`src/rtl/approx_mac_acc.sv`:
```
// approx_mac_acc: three-stage signed multiply-accumulate. The low product bits
// can be forced to zero by an approximation mask captured on the first beat of
// each dot product. The accumulator saturates. The block counts beats per dot
// product, and each finished result is held in an output register until the
// consumer accepts it with res_ready_i.
module approx_mac_acc #(
  parameter int IN_WIDTH   = 9,
  parameter int ACC_WIDTH  = 32,
  parameter int N_BIT_APPR = 8,
  parameter int CNT_WIDTH  = 8
) (
  input  logic                  clk_i,
  input  logic                  rst_i,
  input  logic                  valid_i,
  output logic                  ready_o,
  input  logic [IN_WIDTH-1:0]   a_i,
  input  logic [IN_WIDTH-1:0]   b_i,
  input  logic                  last_i,
  input  logic [N_BIT_APPR-1:0] appr_mask_i,
  output logic                  res_valid_o,
  input  logic                  res_ready_i,
  output logic [ACC_WIDTH-1:0]  res_o,
  output logic                  sat_o,
  output logic [CNT_WIDTH-1:0]  count_o
);
  localparam int PW = 2 * IN_WIDTH;
  localparam logic signed [ACC_WIDTH-1:0] ACC_MAX = {1'b0, {(ACC_WIDTH-1){1'b1}}};
  localparam logic signed [ACC_WIDTH-1:0] ACC_MIN = {1'b1, {(ACC_WIDTH-1){1'b0}}};

  if (ACC_WIDTH < PW) begin : g_acc_width_check
    $error("approx_mac_acc: ACC_WIDTH must be >= 2*IN_WIDTH");
  end
  if (N_BIT_APPR > PW) begin : g_mask_width_check
    $error("approx_mac_acc: N_BIT_APPR must be <= 2*IN_WIDTH");
  end

  typedef enum logic {ST_IDLE, ST_ACC} state_e;

  state_e                  state_q, state_d;
  logic [N_BIT_APPR-1:0]   mask_q, mask_d, beat_mask;
  logic                    stall, accept;

  logic                    s1_valid_q, s1_last_q;
  logic signed [IN_WIDTH-1:0] s1_a_q, s1_b_q;
  logic [N_BIT_APPR-1:0]   s1_mask_q;
  logic [PW-1:0]           keep;
  logic signed [PW-1:0]    prod_full, prod_masked;

  logic                    s2_valid_q, s2_last_q;
  logic signed [PW-1:0]    s2_prod_q;

  logic signed [ACC_WIDTH:0]   sum;
  logic signed [ACC_WIDTH-1:0] beat_acc, acc_q, acc_d;
  logic                        beat_sat, sat_q, sat_d;
  logic [CNT_WIDTH-1:0]        beat_cnt, cnt_q, cnt_d;
  logic [ACC_WIDTH-1:0]        res_q, res_d;
  logic                        res_sat_q, res_sat_d, res_valid_q, res_valid_d;
  logic [CNT_WIDTH-1:0]        res_cnt_q, res_cnt_d;

  // An unaccepted result freezes the whole pipeline and refuses new beats.
  assign stall   = res_valid_q && !res_ready_i;
  assign ready_o = !stall;
  assign accept  = valid_i && ready_o;

  // Next state and mask capture: the mask of the opening beat holds for the whole dot product.
  always_comb begin
    // NOTE: every variable gets a default first so no path leaves it unassigned, which would infer a latch.
    state_d   = state_q;
    mask_d    = mask_q;
    beat_mask = (state_q == ST_IDLE) ? appr_mask_i : mask_q;
    if (accept) begin
      if (state_q == ST_IDLE) mask_d = appr_mask_i;
      state_d = last_i ? ST_IDLE : ST_ACC;
    end
  end

  // State and latched mask registers.
  always_ff @(posedge clk_i) begin
    // NOTE: sequential state uses non-blocking assignments so every register samples pre-edge values.
    if (rst_i) begin
      state_q <= ST_IDLE;
      mask_q  <= '0;
    end else begin
      state_q <= state_d;
      mask_q  <= mask_d;
    end
  end

  // S1: capture the accepted operands, the last flag and the effective mask.
  always_ff @(posedge clk_i) begin
    if (rst_i) begin
      s1_valid_q <= 1'b0;
      s1_last_q  <= 1'b0;
      s1_a_q     <= '0;
      s1_b_q     <= '0;
      s1_mask_q  <= '0;
    end else if (!stall) begin
      s1_valid_q <= accept;
      if (accept) begin
        s1_last_q <= last_i;
        s1_a_q    <= a_i;
        s1_b_q    <= b_i;
        s1_mask_q <= beat_mask;
      end
    end
  end

  // Exact signed product, then clear low bits whose mask bit is 0. Upper bits always pass through.
  always_comb begin
    keep = '1;
    for (int k = 0; k < N_BIT_APPR; k++) keep[k] = s1_mask_q[k];
    prod_full   = PW'(s1_a_q) * PW'(s1_b_q);
    prod_masked = prod_full & keep;
  end

  // S2: register the masked product.
  always_ff @(posedge clk_i) begin
    if (rst_i) begin
      s2_valid_q <= 1'b0;
      s2_last_q  <= 1'b0;
      s2_prod_q  <= '0;
    end else if (!stall) begin
      s2_valid_q <= s1_valid_q;
      s2_last_q  <= s1_last_q;
      s2_prod_q  <= prod_masked;
    end
  end

  // S3: saturating accumulate. On a last beat, load the result register and clear the accumulator for the next dot product.
  always_comb begin
    sum      = (ACC_WIDTH+1)'(acc_q) + (ACC_WIDTH+1)'(s2_prod_q);
    beat_acc = sum[ACC_WIDTH-1:0];
    beat_sat = sat_q;
    if (sum[ACC_WIDTH] != sum[ACC_WIDTH-1]) begin
      beat_acc = sum[ACC_WIDTH] ? ACC_MIN : ACC_MAX;
      beat_sat = 1'b1;
    end
    beat_cnt = (&cnt_q) ? cnt_q : cnt_q + CNT_WIDTH'(1);

    acc_d       = acc_q;
    sat_d       = sat_q;
    cnt_d       = cnt_q;
    res_d       = res_q;
    res_sat_d   = res_sat_q;
    res_cnt_d   = res_cnt_q;
    res_valid_d = res_valid_q && !res_ready_i;
    if (!stall && s2_valid_q) begin
      if (s2_last_q) begin
        res_d       = beat_acc;
        res_sat_d   = beat_sat;
        res_cnt_d   = beat_cnt;
        res_valid_d = 1'b1;
        acc_d       = '0;
        sat_d       = 1'b0;
        cnt_d       = '0;
      end else begin
        acc_d = beat_acc;
        sat_d = beat_sat;
        cnt_d = beat_cnt;
      end
    end
  end

  // Accumulator and result registers.
  always_ff @(posedge clk_i) begin
    if (rst_i) begin
      acc_q       <= '0;
      sat_q       <= 1'b0;
      cnt_q       <= '0;
      res_q       <= '0;
      res_sat_q   <= 1'b0;
      res_cnt_q   <= '0;
      res_valid_q <= 1'b0;
    end else begin
      acc_q       <= acc_d;
      sat_q       <= sat_d;
      cnt_q       <= cnt_d;
      res_q       <= res_d;
      res_sat_q   <= res_sat_d;
      res_cnt_q   <= res_cnt_d;
      res_valid_q <= res_valid_d;
    end
  end

  assign res_valid_o = res_valid_q;
  assign res_o       = res_q;
  assign sat_o       = res_sat_q;
  assign count_o     = res_cnt_q;

endmodule

```
`config.mk`:
```
export PLATFORM = ihp-sg13g2
export DESIGN_NAME = approx_mac_acc
export DESIGN_NICKNAME = d
export VERILOG_FILES = /design/src/rtl/approx_mac_acc.sv
export SDC_FILE = /design/constraint.sdc
export NUM_CORES = 1
export LEC_CHECK = 0
export ABC_AREA = 0
export ABC_CLOCK_PERIOD_IN_PS = 3950
export BUFFER_PORTS_ARGS = -buffer_cell sg13g2_buf_1
export CAP_MARGIN = 30
export CORE_AREA = 30 30 269 296
export CTS_CLUSTER_DIAMETER = 200
export DETAILED_ROUTE_END_ITERATION = 6
export DIE_AREA = 0 0 299 326
export SYNTH_ARGS = -nofsm -noshare
export SYNTH_HDL_FRONTEND = slang
export SYNTH_SLANG_ARGS = --single-unit
```
`constraint.sdc`:
```
create_clock -name clk_i -period 3.95 [get_ports clk_i]
set_clock_uncertainty 0.15 [all_clocks]
set_input_delay 0 -clock clk_i [delete_from_list [all_inputs] [get_ports clk_i]]
set_output_delay 0 -clock clk_i [all_outputs]
set_load 0.05 [all_outputs]
```
Yosys cells after proc, flatten, opt, wreduce, memory -nomap -nowiden. Index checks and enable logic that the tools add are counted. W data, S select, Z words.

Register bits after elaboration: 140. Output and inout bits: 43.

$add $sub $neg: 2. $mul: 1. Equal/unequal tests: 1. Multiplexer cells: 11. Bitwise gates (word level): 2. Reduce and logical (&&, ||, !) cells: 8.

Operators with widths (number): $mux W32 (3); $add A32 B18 Y33 (1); $mux W8 (3); $and A18 B18 Y18 (1); $mul A9 B9 Y18 (1); $add A8 B1 Y8 const B (1); $reduce_and A8 Y1 (1); $mux W1 (5); $reduce_and A2 Y1 (2); $logic_and A1 B1 Y1 (3); $logic_not A1 Y1 (2); $ne A1 B1 Y1 (1); $not A1 Y1 (1).

Depth between registers and ports, before layout. Gate-level depths: netlist of run 1.

Depth after elaboration: 5. Gate-level depth with buffers: 21. Mapped depth without buffers: 16.

Worst setup path before layout of run 1. OpenSTA, ideal clock, no wires.

Path kind: register -> register. Start point: reg s1_b_q[0]. End point: reg s2_prod_q[14]. Library setup time: 0.122 ns. Data arrival time: 2.403 ns. Required time: 3.678 ns. Slack: 1.275 ns. Cell stages (with the launch flop): 20. Path buffers: 3. Period minus slack after synthesis: 2.675 ns. Cells stage by stage: dfrbpq_1 > buf_16 > nand2_1 > o21ai_1 > buf_1 > xor2_1 > xnor2_1 > xnor2_1 > mux2_1 > a22oi_1 > nand2_1 > a21oi_1 > nor4_1 > or4_1 > buf_2 > a22oi_1 > nand3b_1 > nand2_1 > mux2_1 > nor2_1.

Word-level cells in the longest chain between the ends: 2.

Ends and longest elaborated chain: start, declared (line 44) `logic signed [IN_WIDTH-1:0] s1_a_q, s1_b_q;`; start signal, assigned (line 102) `s1_b_q <= b_i;`; $mul A9 B9 Y18 (line 112) `prod_full = PW'(s1_a_q) * PW'(s1_b_q);`; $and A18 B18 Y18 (line 113) `prod_masked = prod_full & keep;`; end signal, assigned (line 125) `s2_prod_q <= prod_masked;`; end, declared (line 50) `logic signed [PW-1:0] s2_prod_q;`.

Every way passes these cells. A chain may end at the register's enable or synchronous reset.

Worst setup path in the final report of run 1.
Start point: reg s2_prod_q[1]. End point: reg acc_q[2].

Word-level cells in the longest chain between the ends: 4. Elaborated cells between the ends (all ways): 5. Classes of those cells: add/sub (1); eq/ne (1); mux (3).

Ends and longest elaborated chain: $add A32 B18 Y33 * (line 131) `sum = (ACC_WIDTH+1)'(acc_q) + (ACC_WIDTH+1)'(s2_prod_q);`; $mux W32 / $ne A1 B1 Y1 (equally long branches) (line 135, 134); $mux W32 * (line 134) `if (sum[ACC_WIDTH] != sum[ACC_WIDTH-1]) begin`; $mux W32 * (line 148) `if (s2_last_q) begin`; end signal, assigned (line 167) `acc_q <= '0;`; end signal, assigned (line 175) `acc_q <= acc_d;`; end, declared (line 53) `logic signed [ACC_WIDTH-1:0] beat_acc, acc_q, acc_d;`.

Every way passes the cells marked *; elsewhere a longest branch is shown, timed or not.

==> run metrics, run 1 <==
status=finished with violations; failing checks=max-fanout violations; RSZ-0062 raised after global routing=false; CTS clk-pin slew, worst paths=0.03 ns; DRC violations left=0; Max-cap violations=0; power per cell area=173 nW/µm²; Mean Syn Cell Area=13.3 µm²; Yosys reg bits=132; worst slew pin tran=0.512 ns; CP Capture Type=flip-flop; CTS tree=built; Hold Slack=0.0227 ns; Final Hold Fails=0; hold path startpoint=b_i[6]; clock share of power=42.3%; Setup TNS Final=0 ns; die width=299 µm; Period minus WS final=3.52 ns; Cells after Synth=1542; R2R setup slack=0.43 ns; vias per cell=5.88; Rel. slew slack=79.6%; total number of yosys warnings=1; Syn Std Cell Area=20500 µm²; Place WS=0.517 ns; Unique masters post-synth=39; final WL=40.8 mm; Inserted Clock Buffers=49; total design power=4.05 mW; Worst Path Arrival=3.62 ns; Int Pwr=3.24 mW; final setup margin=0.431 ns; FMAX=0.284 GHz; IO Count=74; net load switching power=807 µW; Die Y-Extent=326 µm; Max IR drop VDD=4070 µV; drt pass-1 iters=4; proportion of layout cells with a drive suffix above 1=3.52%; initial antenna violation count=0; sequential power share=46.7%; total number of vias=10700; post-layout util=37.2%; synth-to-layout area growth=14.6%; cell leakage power=2570 nW; clk buf depth=3; placed insts=1721; final instance area=23500 µm²; vias in the first global route=10700; largest net degree at the start of global routing=17; global placer's final weighted congestion=0.509; min-delay worst type=in -> reg; global route overflow=0; Worst Reg-to-Reg Cells=17; tap cell count=0; Final setup viols=0; FP Rows=70; CP max FO=8; final net count=1849; Total Routing Usage GR=5.53%; Req. time, crit path=4.05 ns; Initial Util=32.4%; # port buffers=73; Sw Ratio=19.9%; Inserted Diodes=0; Routed Antenna Nets=0; sequential share of the synthesized area=31.6%; kind of critical path=reg -> reg; CORE AREA=63100 µm²; Clk Latency, worst-skew pair=0.38 ns; r2r startpoint=s2_prod_q[1]; final-report max-slew violation count=0; Final Cycle Share=89.1%; global-route wire length before repair=65.9 mm; non-filler cells, final=1820; DP Area=21200 µm²; DR WL/cell=22.4 µm; Clock Sinks=132; dominant synthesized flop cell=dfrbpq_1; postcts setup bufs=0; Worst R2R End=acc_q[2]; Iter 0 DRT Violations=493; DP HPWL=32.5 mm; Hold Path Stages=4; hold path endpoint=s1_b_q[6]; Die ar.=97500 µm²; clock root cell=buf_8; CP Launch Type=flip-flop; max-fanout violation count=1; Comb power frac=11.0%; total number of H-tree levels=5
==> kinds of logic after synthesis <==
group	Yosys count	synth area share, %
buffers and inverters	186	8.97
multiplexers	8	0.710
other	1	0.0355
AO/OA/AOI/OAI	385	18.7
flip-flops	132	31.6
AND/OR/NAND/NOR	628	25.6
XOR/XNOR	202	14.3
==> metal layers <==
metal / global-route usage, % / vias up / wire [µm]
Metal5: 0 / - / 38
Metal4: 0.0564 / 7 / 1550
Metal3: 8.47 / 265 / 17300
Metal2: 14.1 / 4723 / 21900
Metal1: - / 5708 / -
==> Yosys cell counts, drive strengths merged, types with 41 or more instances <==
cell type	instances	share of area (%)
a21oi	124	5.6
a22oi	73	3.9
buf	131	7.5
dfrbpq	132	32
inv	55	1.5
nand2	226	8.1
nand3	42	1.9
nor2	133	4.7
nor3	41	1.9
o21ai	145	6.4
xnor2	133	9.4
xor2	69	4.9
==> critical path, stage by stage (launching register included) <==
cell	delay, ns
dfrbpq_1	0.21
a22oi_1	0.11
nor3_1	0.08
o21ai_1	0.12
a21oi_2	0.11
nor2_1	0.12
nor3_1	0.07
o21ai_1	0.23
o21ai_1	0.17
a221oi_1	0.37
o21ai_1	0.32
a22oi_1	0.37
and2_1	0.21
and3_1	0.28
buf_1	0.22
o21ai_1	0.14
a22oi_1	0.10
nor2_1	0.05
==> registers in the layout (all words and copies together) (netlist names) <==
name	count
acc_q	32
res_o	32
s2_prod_q	18
s1_a_q	9
s1_b_q	9
cnt_q	8
count_o	8
mask_q	8
res_valid_o	1
s1_last_q	1
s1_valid_q	1
s2_last_q	1
s2_valid_q	1
sat_o	1
sat_q	1
state_q	1
==> cell usage in the layout (no fill, tap or decap), types with 36 or more instances in the layout <==
cell type	count
nor3_1	39
dlygate4sd3_1	46
and2_1	40
nor2_1	132
xnor2_1	133
xor2_1	69
dfrbpq_1	132
a21oi_1	121
nand2b_1	36
buf_1	179
tiehi	132
o21ai_1	145
nand2_1	221
nand3_1	42
inv_1	58
a22oi_1	73
==> layout make-up <==
cell class	instances	area [µm²]
Clock buffer	49	1500
Clock inverter	4	21.8
Fill cell	4157	39700
Inverter	55	305
Multi-Input combinational cell	1223	12200
Sequential cell	132	6470
Tie cell	132	958
Timing Repair Buffer	225	2050
==> worst max path at each step <==
stage / from / endpoint / slack, ns / cells past startpoint
after global placement: acc_q[0] / acc_q[2] / 0.64 / 17
after CTS: acc_q[0] / acc_q[2] / 0.47 / 17
after floorplan: s1_b_q[0] / s2_prod_q[14] / 1.28 / 19
after detailed placement: acc_q[0] / acc_q[1] / 0.52 / 17
final: s2_prod_q[1] / acc_q[2] / 0.43 / 17
after global routing: acc_q[0] / acc_q[2] / 0.07 / 17
==> power groups by stage <==
stage | Sequential, mW | Combinational, mW | Clock, mW
2_1_floorplan | 1.89 | 0.367 | 0
3_3_place_gp | 1.90 | 0.407 | 0
3_5_place_dp | 1.91 | 0.415 | 0
4_1_cts | 1.89 | 0.444 | 1.74
5_1_grt | 1.90 | 0.499 | 1.82
6_report | 1.89 | 0.447 | 1.72
==> repair_timing <==
action / CTS / global route
hold endpoints to repair: 65 / 0
resized for setup: 0 / 0
setup endpoints to repair: 0 / 0
hold buffers: 46 / 0
Note: power is estimated with default switching activity, not from simulation.
==> inputs of run 2 (changes only) <==
--- a/config.mk
+++ b/config.mk
@@ -9,10 +9,10 @@
 export ABC_CLOCK_PERIOD_IN_PS = 3950
 export BUFFER_PORTS_ARGS = -buffer_cell sg13g2_buf_1
 export CAP_MARGIN = 30
-export CORE_AREA = 30 30 269 296
+export CORE_AREA = 30 30 259 307
 export CTS_CLUSTER_DIAMETER = 200
 export DETAILED_ROUTE_END_ITERATION = 6
-export DIE_AREA = 0 0 299 326
+export DIE_AREA = 0 0 289 337
 export SYNTH_ARGS = -nofsm -noshare
 export SYNTH_HDL_FRONTEND = slang
 export SYNTH_SLANG_ARGS = --single-unit
==> run 2 against run 1 <==
Effect of this change:
- the flow still finishes with violations (max-fanout violations)
- combinational power up 3%
- worst setup slack better by 0.19 ns
- core utilization up 0.62 points
- register-to-register slack better by 0.19 ns
- non-clock buffer count up 20
- power up 0.72%
- via count up 2.7%
==> run metrics, run 2 (same netlist as run 1, synthesis figures left out) <==
Total Routing Usage GR=5.67% (+0.14 points); Iter 0 DRT Violations=591 (+20%); vias per cell=5.97 (+1.5%); Die Y-Extent=337 µm (+3.4%); final setup margin=0.617 ns (+0.186 ns); Initial Util=32.5% (+0.039 points); Place WS=0.682 ns (+0.165 ns); Hold Slack=0.0915 ns (+0.0689 ns); total number of vias=11000 (+2.7%); total design power=4.08 mW (+0.72%); most frequent cells in the layout=nand2_1, buf_1, o21ai_1, xnor2_1; FMAX=0.300 GHz (+5.6%); global route overflow=0 (unchanged); Final Cycle Share=84.4% (-4.7 points); DP HPWL=32.5 mm (about the same); Inserted Clock Buffers=49 (unchanged); Max IR drop VDD=5640 µV (+39%); non-filler cells, final=1840 (+1.1%); DR WL/cell=22.7 µm (+1.1%); Sw Ratio=20.1% (+0.24 points); Crit-path slowest cell=or4_1; Final setup viols=0 (unchanged); CTS clk-pin slew, worst paths=0.03 ns (about the same); failing checks=max-fanout violations; cell mode on critical path=xnor2_1; Routed Antenna Nets=0 (unchanged); Final Hold Fails=0 (unchanged); vias in the first global route=10700 (+0.24%); Inserted Diodes=0 (unchanged); sequential power share=46.3% (-0.4 points); power per cell area=171 nW/µm² (-0.82%); initial antenna violation count=0 (unchanged); clk buf depth=3 (unchanged); global placer's final weighted congestion=0.493 (-3.0%); Worst Path Arrival=3.43 ns (-0.19 ns); crit path cell chain=buf_1 > nand2_1 > o21ai_1 > xnor2_1 > xnor2_1 > and2_1 > o21ai_1 > xor2_1 > xnor2_1 > xnor2_1 > nor4_1 > or4_1 > a22oi_1 > nand3b_1 > nand2_1 > mux2_1 > nor2_1; status=finished with violations; final-report max-slew violation count=0 (unchanged); Period minus WS final=3.33 ns (-0.186 ns); Int Pwr=3.26 mW (+0.41%); clock root cell=buf_8; Rel. slew slack=74.8% (-4.8 points); postcts setup bufs=0 (unchanged); Die ar.=97400 µm² (about the same); total number of H-tree levels=5 (unchanged); worst slew pin tran=0.633 ns (+0.120 ns); kind of critical path=reg -> reg; post-layout util=37.8% (+0.62 points); Clock Sinks=132 (unchanged); final instance area=23800 µm² (+1.6%); IO Count=74 (unchanged); Max-cap violations=0 (unchanged); CP Capture Type=flip-flop; cell leakage power=2550 nW (-0.67%); Setup TNS Final=0 ns (unchanged); global-route wire length before repair=67.2 mm (+2.0%); Comb power frac=11.3% (+0.3 points); net load switching power=823 µW (+1.9%); CTS tree=built; RSZ-0062 raised after global routing=false; DRC violations left=0 (unchanged); FP Rows=73 (+4.3%); Metal2 WL=22.9 mm (+4.2%); CP max FO=8 (unchanged); proportion of layout cells with a drive suffix above 1=3.53% (+0.016 points); final net count=1869 (+1.1%); most common cell after layout, fill and taps aside=nand2_1; DP Area=21200 µm² (-0.13%); Req. time, crit path=4.05 ns (about the same); largest net degree at the start of global routing=17 (unchanged); drt pass-1 iters=5 (+1); final WL=41.7 mm (+2.2%); # port buffers=73 (unchanged); min-delay worst type=in -> reg; Metal4 wire length=1.70 mm (+9.8%); placed insts=1717 (-0.23%); tap cell count=0 (unchanged); crit-path max cell delay=0.29 ns (-0.08 ns); synth-to-layout area growth=16.4%; CORE AREA=63000 µm² (-0.12%); die width=289 µm (-3.3%); max-fanout violation count=1 (unchanged); Metal3 wire length=17.1 mm (-0.86%); CP Launch Type=flip-flop; clock share of power=42.3% (about the same); Clk Latency, worst-skew pair=0.38 ns (about the same)
-- run 2: cell types whose count changed in the layout (fill, tap and decap cells not counted) --
cell	delta
buf_1	-5
dlygate4sd3_1	+24
buf_2	+1
-- run 2: power groups by stage --
stage	combinational (mW)	sequential (mW)	clock [mW]
floorplan	0.367	1.89	0
global route	0.515	1.90	1.81
global placement	0.405	1.90	0
detailed placement	0.414	1.91	0
CTS	0.456	1.89	1.75
finish	0.462	1.89	1.73
-- run 2: worst max-delay path: cells and delay by family (launching register included) --
kind            cells  cell delay (ns)
simple gates        7             0.92
flops               1             0.26
compound gates      3             0.64
xor+xnor            5             0.88
mux                 1             0.17
buf+inv             1             0.20
-- run 2: final cells by class --
type	count	area, µm²
clock inverters	4	21.8
fillers	4110	39200
multi-input cells	1223	12200
inverters	55	305
repair buffers	245	2410
clock buffers	49	1500
tie cells	132	958
flip-flops and latches	132	6470
-- run 2: what timing repair did --
item                      4_1_cts  5_1_grt
hold endpoints to repair       50        0
resized for setup               0        0
hold buffers                   70        0
-- run 2: worst paths after layout --
path,slack (ns),depth (start not counted),startpoint,to
min reg2reg,0.13,2,res_o[22],res_o[22]
max,0.62,17,s1_a_q[4],s2_prod_q[14]
max reg2reg,0.62,17,s1_a_q[4],s2_prod_q[14]
min,0.09,5,last_i,state_q
-- run 2: layer usage --
metal   share of wire, %  up-vias  track usage, %
Metal1                 -     5756               -
Metal2                55     4946            14.9
Metal3                41      285            8.40
Metal4               4.1        0           0.163
Metal5                 0        -               0
==> inputs of run 3 (changes only) <==
--- a/config.mk
+++ b/config.mk
@@ -6,7 +6,7 @@
 export NUM_CORES = 1
 export LEC_CHECK = 0
 export ABC_AREA = 0
-export ABC_CLOCK_PERIOD_IN_PS = 3950
+export ABC_CLOCK_PERIOD_IN_PS = 2900
 export BUFFER_PORTS_ARGS = -buffer_cell sg13g2_buf_1
 export CAP_MARGIN = 30
 export CORE_AREA = 30 30 259 307
==> constraint.sdc (replaced) <==
create_clock -name clk_i -period 2.9 [get_ports clk_i]
set_clock_uncertainty 0.15 [all_clocks]
set_input_delay 0 -clock clk_i [delete_from_list [all_inputs] [get_ports clk_i]]
set_output_delay 0 -clock clk_i [all_outputs]
set_load 0.05 [all_outputs]
==> run 3 against run 2 <==
Effect of this change:
- the flow still finishes with violations (max-fanout violations)
- cell area up 6.0%
- power up 38%
- clock-buffer cell count stayed put
- cell count increased by 6.5%
- sequential cell count stayed put
- combinational power up 52%
- largest power group unchanged
==> run metrics, run 3 (same netlist as run 1, synthesis figures left out) <==
Inserted Diodes=0 (unchanged); power per cell area=223 nW/µm² (+30%); Final setup viols=0 (unchanged); CTS tree=built; CP max FO=7 (-1); Final Hold Fails=0 (unchanged); Clk Latency, worst-skew pair=0.38 ns (about the same); Worst path top cell family by delay=compound AO/OA/AOI/OAI gates; IO Count=74 (unchanged); final WL=44.1 mm (+5.8%); clock root cell=buf_8; clk buf depth=3 (unchanged); Die Y-Extent=337 µm (unchanged); Metal3 wire length=17.4 mm (+1.6%); Initial Util=32.5% (unchanged); crit-path max cell delay=0.21 ns (-0.08 ns); CORE AREA=63000 µm² (unchanged); Final Cycle Share=96.4% (+12 points); largest net degree at the start of global routing=17 (unchanged); Routed Antenna Nets=0 (unchanged); CTS clk-pin slew, worst paths=0.03 ns (about the same); Period minus WS final=2.80 ns (-0.537 ns); # port buffers=73 (unchanged); initial antenna violation count=0 (unchanged); Inserted Clock Buffers=49 (unchanged); proportion of layout cells with a drive suffix above 1=8.27% (+4.7 points); cell leakage power=2480 nW (-3.0%); Iter 0 DRT Violations=585 (-1.0%); max-fanout violation count=1 (unchanged); RSZ-0062 raised after global routing=true; kind of critical path=reg -> reg; DRC violations left=0 (unchanged); final-report max-slew violation count=0 (unchanged); worst path bufs/invs=3 (+2); most frequent cells in the layout=buf_1, nand2_1, o21ai_1, xnor2_1, tiehi; Max-cap violations=0 (unchanged); worst slew pin tran=0.544 ns (-0.0883 ns); global route overflow=0 (unchanged); Die ar.=97400 µm² (unchanged); Req. time, crit path=3.00 ns (-1.05 ns); Crit-path slowest cell=a21oi_1; Metal4 wire length=2.06 mm (+21%); vias per cell=5.87 (-1.7%); Fillers=4091 (-0.46%); tap cell count=0 (unchanged); final instance area=25200 µm² (+6.0%); Hold Slack=0.0191 ns (-0.0724 ns); cell mode on critical path=o21ai_1; die width=289 µm (unchanged); Max IR drop VDD=4240 µV (-25%); CP Launch Type=flip-flop; Worst Path Arrival=2.90 ns (-0.53 ns); min-delay worst type=in -> reg; synth-to-layout area growth=23.4%; DR WL/cell=22.5 µm (-0.69%); final net count=1989 (+6.4%); Clock Sinks=132 (unchanged); crit path cell chain=a22oi_1 > nor3_2 > o21ai_1 > a21oi_2 > a21oi_2 > nor3_2 > o21ai_1 > o21ai_1 > a221oi_1 > buf_2 > o21ai_1 > a22oi_1 > buf_1 > a21oi_1 > nor3_2 > buf_8 > nor3_1 > a221oi_1 > nor2_1; DP Area=21700 µm² (+2.6%); FMAX=0.358 GHz (+19%); vias in the first global route=10900 (+1.8%); DP HPWL=33.8 mm (+3.8%); multi-input logic area=12300 µm² (+1.4%); most common cell after layout, fill and taps aside=buf_1; CP Capture Type=flip-flop; status=finished with violations; global placer's final weighted congestion=0.495 (+0.43%); total number of vias=11500 (+4.7%); global-route wire length before repair=68.3 mm (+1.6%); failing checks=max-fanout violations; Rel. slew slack=78.3% (+3.5 points); Metal2 WL=24.6 mm (+7.5%); total number of H-tree levels=5 (unchanged); Total Routing Usage GR=5.75% (+0.085 points); FP Rows=73 (unchanged); flip-flop and latch area=6490 µm² (+0.42%); highest routed layer=Metal5; drt pass-1 iters=5 (unchanged)
run 3: metrics by stage:
stage | instances | utilization [%] | setup TNS, ns | power, mW | setup WS [ns]
finish | 1960 | 40.0 | 0 | 5.62 | 0.104
global route | 1960 | 40.0 | -2.30 | 5.83 | -0.102
CTS | 1912 | 38.9 | 0 | 5.61 | 0.00622
detailed placement | 1779 | 34.4 | -0.764 | 3.18 | -0.0821
global placement | 1779 | 34.4 | 0 | 3.17 | 0.0114
floorplan | 1673 | - | 0 | 3.07 | 0.225
run 3: tightest hold or removal path: cells and delay by family:
family | cells | cell delay [ns]
buffers and inverters | 2 | 0.42
AO/OA/AOI/OAI | 1 | 0.05
AND/OR/NAND/NOR | 1 | 0.03
run 3: area by class of cell:
| type | count | share of cell area [%] |
|---|---|---|
| Multi-Input combinational cell | 1223 | 48.8 |
| Sequential cell | 132 | 25.7 |
| Timing Repair Buffer | 365 | 14.4 |
| Clock buffer | 49 | 5.96 |
| Tie cell | 132 | 3.79 |
| Inverter | 55 | 1.21 |
| Clock inverter | 4 | 0.0862 |
run 3: path summary, 6_finish.rpt:
kind,depth (start not counted),endpoint,slack [ns],start
max,19,acc_q[17],0.10,acc_q[1]
min,4,s1_b_q[7],0.02,b_i[7]
max reg2reg,19,acc_q[17],0.10,acc_q[1]
min reg2reg,2,res_o[19],0.13,res_o[19]
run 3: layer usage:
metal   vias up  track usage [%]
Metal4        7            0.234
Metal3      327             8.31
Metal2     5165             15.3
Metal5        -                0
Metal1     6007                -
run 3: where the power goes:
group	total, mW	switching [mW]	internal, mW
sequential	2.58	0.0442	2.54
combinational	0.700	0.385	0.315
clock	2.34	0.700	1.64
total	5.62	1.13	4.49
run 3: what timing repair did:
action / in CTS / in global routing
pin swaps: 4 / 81
gates resized for setup: 9 / 82
hold buffers: 77 / 0
setup buffers: 3 / 49
setup endpoints to repair: 54 / 72
hold endpoints to repair: 41 / 0
